**config.mk**
```make
export PLATFORM = ihp-sg13g2
export DESIGN_NAME = s3g_tx_pkt
export DESIGN_NICKNAME = d
export VERILOG_FILES = /design/src/rtl/s3g_tx_pkt.sv
export SDC_FILE = /design/constraint.sdc
export NUM_CORES = 1
export LEC_CHECK = 0
export ABC_AREA = 1
export BUFFER_PORTS_ARGS = -buffer_cell sg13g2_buf_2
export CORE_ASPECT_RATIO = 0.6
export CORE_MARGIN = 22
export CORE_UTILIZATION = 56
export DETAILED_ROUTE_END_ITERATION = 6
export PLACE_DENSITY = 0.82
export SYNTH_ARGS = -nofsm -noshare
export SYNTH_HDL_FRONTEND = slang
export SYNTH_SLANG_ARGS = --single-unit
```
**constraint.sdc**
```tcl
create_clock -name clk -period 2 [get_ports clk]
set_clock_uncertainty 0.1 [all_clocks]
set_input_delay 0.1 -clock clk [delete_from_list [all_inputs] [get_ports clk]]
set_output_delay 0.1 -clock clk [all_outputs]
set_load 0.005 [all_outputs]
```
**src/rtl/s3g_tx_pkt.sv**
```systemverilog
// s3g_tx_pkt: ping-pong buffered S3G packet framer (D5, LEN, payload, CRC8) feeding a UART byte transmitter; optional resend via S3G_TX_RETX_EN
module s3g_tx_pkt #(
    parameter int MAX_LEN = 32,
    parameter int CNT_W = 8
) (
    input  logic       clk,
    input  logic       rst,
    input  logic [7:0] ld_data,
    input  logic       ld_valid,
    output logic       ld_ready,
    input  logic       packet_wr,
    output logic       pkt_ready,
    output logic       cmd_err,
    input  logic       resend,
    input  logic       tx_done,
    output logic [7:0] tx_data,
    output logic       tx_wr,
    output logic       busy
);
    localparam int AW = MAX_LEN > 1 ? $clog2(MAX_LEN) : 1;
    typedef enum logic [1:0] {IDLE, LEN, DATA, CRC} state_t;
    state_t state, state_n;
    logic [7:0] mem [2][MAX_LEN];
    logic ld_bank, q_bank, tx_bank, queued;
    logic [CNT_W-1:0] ld_cnt, ld_len, q_len, tx_len, byte_cnt, cnt_n;
    logic [7:0] crc, crc_n, crc_upd, cur, data_n;
    logic wr_n, deq, done_pkt, wr_en, commit, re_ok, err;
    assign busy = (state != IDLE) | queued;
    assign pkt_ready = !queued;
    assign ld_ready = (ld_cnt != CNT_W'(MAX_LEN)) && !((state != IDLE) && (tx_bank == ld_bank));
    assign wr_en = ld_valid && ld_ready;
    assign commit = packet_wr && !queued;
    assign ld_len = ld_cnt + CNT_W'(wr_en);
    assign cur = mem[tx_bank][byte_cnt[AW-1:0]];
`ifdef S3G_TX_RETX_EN
    logic sent;
    assign re_ok = resend && !commit && state == IDLE && !queued && sent;
    assign err = (packet_wr && queued) || (resend && !re_ok);
    // remember that a packet has completed, so a resend has something to repeat
    always_ff @(posedge clk)
        sent <= rst ? 1'b0 : sent | done_pkt;
`else
    logic unused_resend;
    assign unused_resend = resend;
    assign re_ok = 1'b0;
    assign err = packet_wr && queued;
`endif
    // reflected Dallas/Maxim CRC-8 step over one payload byte
    always_comb begin
        crc_upd = crc ^ cur;
        for (int i = 0; i < 8; i++)
            crc_upd = crc_upd[0] ? (crc_upd >> 1) ^ 8'h8C : crc_upd >> 1;
    end
    // framing FSM: next state and next UART byte/strobe
    always_comb begin
        state_n = state;
        wr_n = 1'b0;
        data_n = tx_data;
        cnt_n = byte_cnt;
        crc_n = crc;
        deq = 1'b0;
        done_pkt = 1'b0;
        case (state)
            IDLE: if (queued) begin
                state_n = LEN;
                wr_n = 1'b1;
                data_n = 8'hD5;
                deq = 1'b1;
            end
            LEN: if (tx_done) begin
                state_n = DATA;
                wr_n = 1'b1;
                data_n = 8'(tx_len);
                cnt_n = '0;
                crc_n = '0;
            end
            DATA: if (tx_done) begin
                wr_n = 1'b1;
                if (byte_cnt != tx_len) begin
                    data_n = cur;
                    crc_n = crc_upd;
                    cnt_n = byte_cnt + CNT_W'(1);
                end else begin
                    data_n = crc;
                    state_n = CRC;
                end
            end
            CRC: if (tx_done) begin
                done_pkt = 1'b1;
                if (queued) begin
                    state_n = LEN;
                    wr_n = 1'b1;
                    data_n = 8'hD5;
                    deq = 1'b1;
                end else begin
                    state_n = IDLE;
                end
            end
            default: state_n = IDLE;
        endcase
    end
    // state register
    always_ff @(posedge clk)
        state <= rst ? IDLE : state_n;
    // datapath, load bookkeeping and packet queue
    always_ff @(posedge clk) begin
        if (rst) begin
            tx_wr <= 1'b0;
            tx_data <= '0;
            byte_cnt <= '0;
            crc <= '0;
            cmd_err <= 1'b0;
            ld_cnt <= '0;
            ld_bank <= 1'b0;
            q_bank <= 1'b0;
            q_len <= '0;
            queued <= 1'b0;
            tx_bank <= 1'b0;
            tx_len <= '0;
        end else begin
            tx_wr <= wr_n;
            tx_data <= data_n;
            byte_cnt <= cnt_n;
            crc <= crc_n;
            cmd_err <= err;
            ld_cnt <= commit ? '0 : ld_len;
            if (commit) begin
                ld_bank <= ~ld_bank;
                q_bank <= ld_bank;
                q_len <= ld_len;
            end else if (re_ok) begin
                q_bank <= tx_bank;
                q_len <= tx_len;
            end
            queued <= (commit || re_ok) ? 1'b1 : deq ? 1'b0 : queued;
            if (deq) begin
                tx_bank <= q_bank;
                tx_len <= q_len;
            end
        end
    end
    // payload bank write port
    always_ff @(posedge clk)
        if (wr_en) mem[ld_bank][ld_cnt[AW-1:0]] <= ld_data;
endmodule

```
==> out/results.txt, run 1 <==
critical path fanouts, max: 8
predominant post-synthesis flop cell: dfrbpq_1
Post-Layout Cell Count: 4375
worst reg2reg path depth: 19
Tap Cells: 0
Die W: 442 um
minimum clock period: 2.42 ns
Synth-to-Final Area Change: 21.6%
failing checks: fanout limit, setup timing
initial antenna violation count: 0
capturing point of the worst reg2reg path: crc[2]
post-route setup slack: -0.416 ns
Setup CP Type: reg -> reg
Yosys top cell by area: dfrbpq_1
count leader, synth: nand2_1
Yosys reg bits: 569
Hold Crit Depth: 3
Ant. Diodes: 0
Worst Path Arrival: 2.51 ns
Worst Tran Pin Value: 0.475 ns
CP cell instances: buf_4 -> buf_1 -> nor2_1 -> nand3b_1 -> nand2_1 -> nand2_1 -> nand3_1 -> nand3_1 -> nand3_1 -> nand3_1 -> nand2_2 -> nand2_2 -> nand2_1 -> nand2b_2 -> nand3_1 -> nand2_2 -> nand2_2 -> nand3_1 -> a21oi_1
Global Route Usage Sum: 0.123
Synth Warn #: 1
Worst-Skew Late Latency: 0.33 ns
Detailed Place HPWL: 89.3 mm
fin nets: 4381
Synth Instances: 3371
Fmax: 414 MHz
height of the die: 283 um
H-tree depth: 4
Setup TNS: -2.97 ns
RR Startpoint: byte_cnt[0]
Avg Cell Area, Syn: 15.8 um^2
DR iter-0 viols: 1966
static leakage: 2360 nW
Site Rows: 63
post-route antenna net violation count: 0
Hold EP: mem[0][113]
top cells by count, synth: nand2_1, o21ai_1, dfrbpq_1
Pre-Repair DR Iteration Count: 5
Ports: 27
Hold/Removal Path Class: in -> reg
WL per Instance: 28.2 um
placed cells: 4209
Max Slew Vio Count: 0
Final period util: 1.21
Die ar.: 125000 um^2
Routed WL: 123 mm
slowest stage delay, CP: 0.30 ns
first-pass GRT wire length: 183 mm
Vias/cell: 6.04
GRT Residual Overflow: 0
Critical Path Source Type: flip-flop
RSZ-0062 raised after global routing: true
HP Start: ld_data[1]
routed vias: 26.4k
Seq/Total Area, Yosys: 0.523
routability cong.: 0.522
CTS max path bufs: 3
area share of the largest cell type after synthesis: 0.523
Post-Synthesis Cell Area: 53300 um^2
pwr/cell area: 502 nW/um^2
Worst setup EP type: flip-flop
Max VDD drop: 13200 uV
Critical Path RT: 2.09 ns
most used cell, CP: nand3_1
CTS tree: done
# setup viols final: 10
Slowest cell on crit path: nand3_1
max-cap violations: 0
Inserted Clock Buffers: 89
Final Hold Fails: 0
largest net degree at the start of global routing: 17
CORE AREA: 94800 um^2
share of cells above drive strength 1: 0.108
CTS root buf: buf_16
synth top area cells: dfrbpq_1, o21ai_1, nand2_1, nand3_1, a21oi_1
outcome: complete, but fails checks
port bufs: 25
register-to-register setup slack: -0.42 ns
clk slew on worst S/H paths: 0.03 ns
dpl ws: -0.396 ns
vias in the first global route: 25.7k
Initial Utilization: 0.563
Yosys cell types: 32
DRC: 0
clk sinks: 569
max-fanout violation count: 1
Relative slew margins: 0.811
state kept, by name, summed over array words and instances (netlist names), 2 cells and up, named ones only:
signal / count
q_len: 8
tx_data: 8
tx_len: 8
state: 2
crc: 8
mem: 512
ld_cnt: 8
byte_cnt: 8
stage by stage:
stage                     utilization  power, mW  hold WS [ns]  cell area (um^2)
final                           0.684       32.5        0.0642             64800
after global routing            0.684       33.3        0.0339             64800
after CTS                       0.676       32.1        0.0154             64100
after detailed placement        0.622       21.2         0.178             59000
after global placement          0.622       21.1         0.175             59000
after floorplan                     -       19.5         0.119             57400
cells in the final DEF (no fill, tap or decap), types with 18 or more instances in the layout:
master	instances
nand2_1	750
o21ai_1	656
tiehi	569
dfrbpq_1	567
buf_1	355
nand3_1	248
a21oi_1	205
inv_1	199
buf_2	151
buf_16	113
nand2b_1	98
nor2_1	83
buf_8	77
buf_4	66
nand2_2	37
a22oi_1	32
nor3_1	26
nor2b_1	22
xnor2_1	21
a221oi_1	18
power breakdown:
group | total, mW | internal, mW | switching (mW)
clock network | 10.7 | 7.11 | 3.63
registers | 16.5 | 16.3 | 0.248
logic | 5.26 | 2.07 | 3.19
total | 32.5 | 25.5 | 7.06
routing by layer:
metal | track usage | vias to the layer above | wire (um)
Metal3 | 0.222 | 1215 | 60100
Metal2 | 0.271 | 12200 | 55400
Metal4 | 0.00366 | 29 | 7430
Metal1 | - | 13000 | -
Metal5 | 0.000622 | - | 486
logic make-up (layout without fill, tap and decap cells):
kind of cell,count (synthesis),in the layout,share of synthesized area
buf+inv,539,975,0.112
compound gates,933,933,0.163
mux,13,13,0.00442
flops,569,569,0.523
simple gates,1285,1285,0.190
other cells,1,569,0.000136
xor+xnor,31,31,0.00844
what timing repair did:
action | 4_1_cts | 5_1_grt
pin swaps | 37 | 62
endpoints found under the setup margin | 22 | 188
resized for setup | 47 | 75
setup buffers | 41 | 39
hold buffers | 6 | 0
endpoints found under the hold margin | 19 | 0
worst max-delay path by stage:
| stage | startpoint | end | slack [ns] | depth (start not counted) |
|---|---|---|---|---|
| floorplan | byte_cnt[1] | crc[0] | 0.04 | 19 |
| global route | byte_cnt[1] | crc[2] | -0.52 | 23 |
| finish | byte_cnt[0] | crc[2] | -0.42 | 19 |
| detailed placement | flip-flop | crc[0] | -0.40 | 17 |
| CTS | byte_cnt[1] | crc[3] | -0.31 | 20 |
| global placement | byte_cnt[1] | crc[7] | -0.38 | 19 |
critical path: cells and delay by family, from the launching register on:
| kind | cells | cell delay, ns |
|---|---|---|
| compound gates | 1 | 0.10 |
| simple gates | 16 | 1.57 |
| flops | 1 | 0.23 |
| buf+inv | 2 | 0.29 |
final cells by class:
cell class | count | area, um^2
tie cells | 569 | 4130
flip-flops and latches | 569 | 27900
inverters | 206 | 1170
clock buffers | 98 | 4450
clock inverters | 1 | 5.44
repair buffers | 670 | 7500
fillers | 4183 | 29900
multi-input cells | 2262 | 19700
Note: power is estimated with default switching activity, not from simulation.
==> run 2: changes to the inputs <==
Clock period 2 ns to 2.1 ns, I/O delays scaled along.
==> out/results.txt, run 2 (synthesis results as in run 1) <==
outcome: complete, but fails checks
failing checks: fanout limit, setup timing
Relative slew margins: 0.824 (+0.0129)
H-tree depth: 4 (unchanged)
initial antenna violation count: 0 (unchanged)
GRT Residual Overflow: 0 (unchanged)
Hold Crit Depth: 4 (+1)
static leakage: 2360 nW (about the same)
share of cells above drive strength 1: 0.105 (-0.00322)
Post-Layout Cell Count: 4357 (-0.41%)
RSZ-0062 raised after global routing: true
Die ar.: 125000 um^2 (unchanged)
CP startpoint: byte_cnt[1]
Initial Utilization: 0.563 (unchanged)
routed vias: 26.0k (-1.7%)
Synth-to-Final Area Change: 21.1%
Pre-Repair DR Iteration Count: 5 (unchanged)
CP cell instances: buf_16 -> buf_8 -> buf_8 -> buf_1 -> nand2b_1 -> a21oi_2 -> nor2_2 -> nand3b_1 -> nand2_2 -> nand2_2 -> nand3_1 -> nand2_2 -> xnor2_1 -> nand2_2 -> nand3_1 -> nand3_1 -> nand2_2 -> nand2_2 -> nand3_1 -> a21oi_1
Worst Tran Pin Value: 0.442 ns (-0.0323 ns)
minimum clock period: 2.27 ns (-0.147 ns)
port bufs: 25 (unchanged)
pwr/cell area: 478 nW/um^2 (-4.9%)
post-route cell area: 64600 um^2 (-0.40%)
Global Route Usage Sum: 0.120 (-0.00330)
routability cong.: 0.523 (+0.29%)
post-route antenna net violation count: 0 (unchanged)
height of the die: 283 um (unchanged)
vias in the first global route: 25.8k (+0.33%)
Routed WL: 119 mm (-3.8%)
HP Start: ld_valid
clk slew on worst S/H paths: 0.03 ns (about the same)
first-pass GRT wire length: 179 mm (-2.0%)
largest net degree at the start of global routing: 17 (unchanged)
max-fanout violation count: 1 (unchanged)
Hold/Removal Path Class: in -> reg
fin nets: 4363 (-0.41%)
max-cap violations: 0 (unchanged)
Setup TNS: -1.05 ns (+1.92 ns)
worst reg2reg path depth: 20 (+1)
clk sinks: 569 (unchanged)
Critical Path Source Type: flip-flop
Slowest cell on crit path: nand3b_1
slowest stage delay, CP: 0.23 ns (-0.07 ns)
most used cell, CP: nand2_2
Max Slew Vio Count: 0 (unchanged)
Worst-Skew Late Latency: 0.33 ns (about the same)
max reg flops: 512 (unchanged)
DRC: 0 (unchanged)
Vias/cell: 5.96 (-1.3%)
placed cells: 4208 (-0.024%)
Tap Cells: 0 (unchanged)
most frequent cells in the layout: nand2_1, o21ai_1, tiehi
Die W: 442 um (unchanged)
Detailed Place HPWL: 87.6 mm (-1.9%)
Area after DPL: 58600 um^2 (-0.54%)
leading cell type in the layout, fill and taps excluded: nand2_1
Worst Path Arrival: 2.37 ns (-0.14 ns)
Inserted Clock Buffers: 89 (unchanged)
Final Power: 30.8 mW (-5.3%)
Final Hold Fails: 0 (unchanged)
critical path fanouts, max: 8 (unchanged)
# setup viols final: 8 (-2)
WL per Instance: 27.3 um (-3.4%)
Ports: 27 (unchanged)
CTS max path bufs: 3 (unchanged)
Fmax: 441 MHz (+6.5%)
Site Rows: 63 (unchanged)
RR Startpoint: byte_cnt[1]
capturing point of the worst reg2reg path: crc[2]
Max VDD drop: 15800 uV (+20%)
post-route setup slack: -0.170 ns (+0.247 ns)
CTS tree: done
Critical Path RT: 2.20 ns (+0.11 ns)
Hold EP: ld_cnt[0]
Worst setup EP type: flip-flop
register-to-register setup slack: -0.17 ns (+0.25 ns)
DR iter-0 viols: 1706 (-13%)
Final period util: 1.08 (-0.127)
CORE AREA: 94800 um^2 (unchanged)
CTS root buf: buf_16
Setup CP Type: reg -> reg
Layout fillers: 4207 (+0.57%)
Hold WS: 0.0530 ns (-0.0112 ns)
Ant. Diodes: 0 (unchanged)
## run 2: cell count changes in the layout (fill, tap and decap cells not counted), sizes merged
cell and delta:
buf -17, dlygate4sd3 -1
## run 2: critical path: cells and delay by family (launching register included)
family	cells	cell delay [ns]
AND/OR/NAND/NOR	13	1.20
buffers and inverters	4	0.32
flip-flops	1	0.22
AO/OA/AOI/OAI	2	0.15
XOR/XNOR	1	0.14
## run 2: layout make-up
type,count,area (um^2),share of cell area
flip-flops and latches,569,27900,0.432
multi-input cells,2262,19800,0.306
repair buffers,652,7150,0.111
clock buffers,98,4450,0.0689
tie cells,569,4130,0.0640
inverters,206,1180,0.0182
clock inverters,1,5.44,0.0000843
## run 2: timing repair
| item | 4_1_cts | 5_1_grt |
|---|---|---|
| endpoints found under the hold margin | 16 | 0 |
| hold buffers | 5 | 0 |
| pin swaps | 58 | 70 |
| setup endpoints to repair | 23 | 208 |
| setup buffers | 27 | 33 |
| gates resized for setup | 86 | 72 |
## run 2: worst max path at each step
stage	end	cells after the start	slack, ns
finish	crc[2]	20	-0.17
global placement	crc[5]	17	-0.14
CTS	crc[1]	22	-0.05
floorplan	crc[0]	19	0.14
detailed placement	crc[5]	18	-0.25
global route	crc[1]	18	-0.32
## run 2: metrics by stage
stage,setup slack (ns),util
after floorplan,0.144,-
after global placement,-0.137,0.619
after detailed placement,-0.254,0.619
after CTS,-0.0487,0.675
after global routing,-0.323,0.681
final,-0.170,0.681
## run 2: report_power, final
group / switching, mW / total [mW] / internal, mW
clock: 3.40 / 10.2 / 6.77
combinational: 2.94 / 4.90 / 1.96
sequential: 0.243 / 15.8 / 15.5
total: 6.58 / 30.8 / 24.2
## run 2: per-layer routing
metal	share of wire	wire, um	GRT usage	vias to the layer above
Metal5	0.0039	468	0.000811	-
Metal4	0.056	6610	0.00548	25
Metal3	0.49	58100	0.216	1089
Metal2	0.45	53600	0.261	11900
Metal1	-	-	-	13000
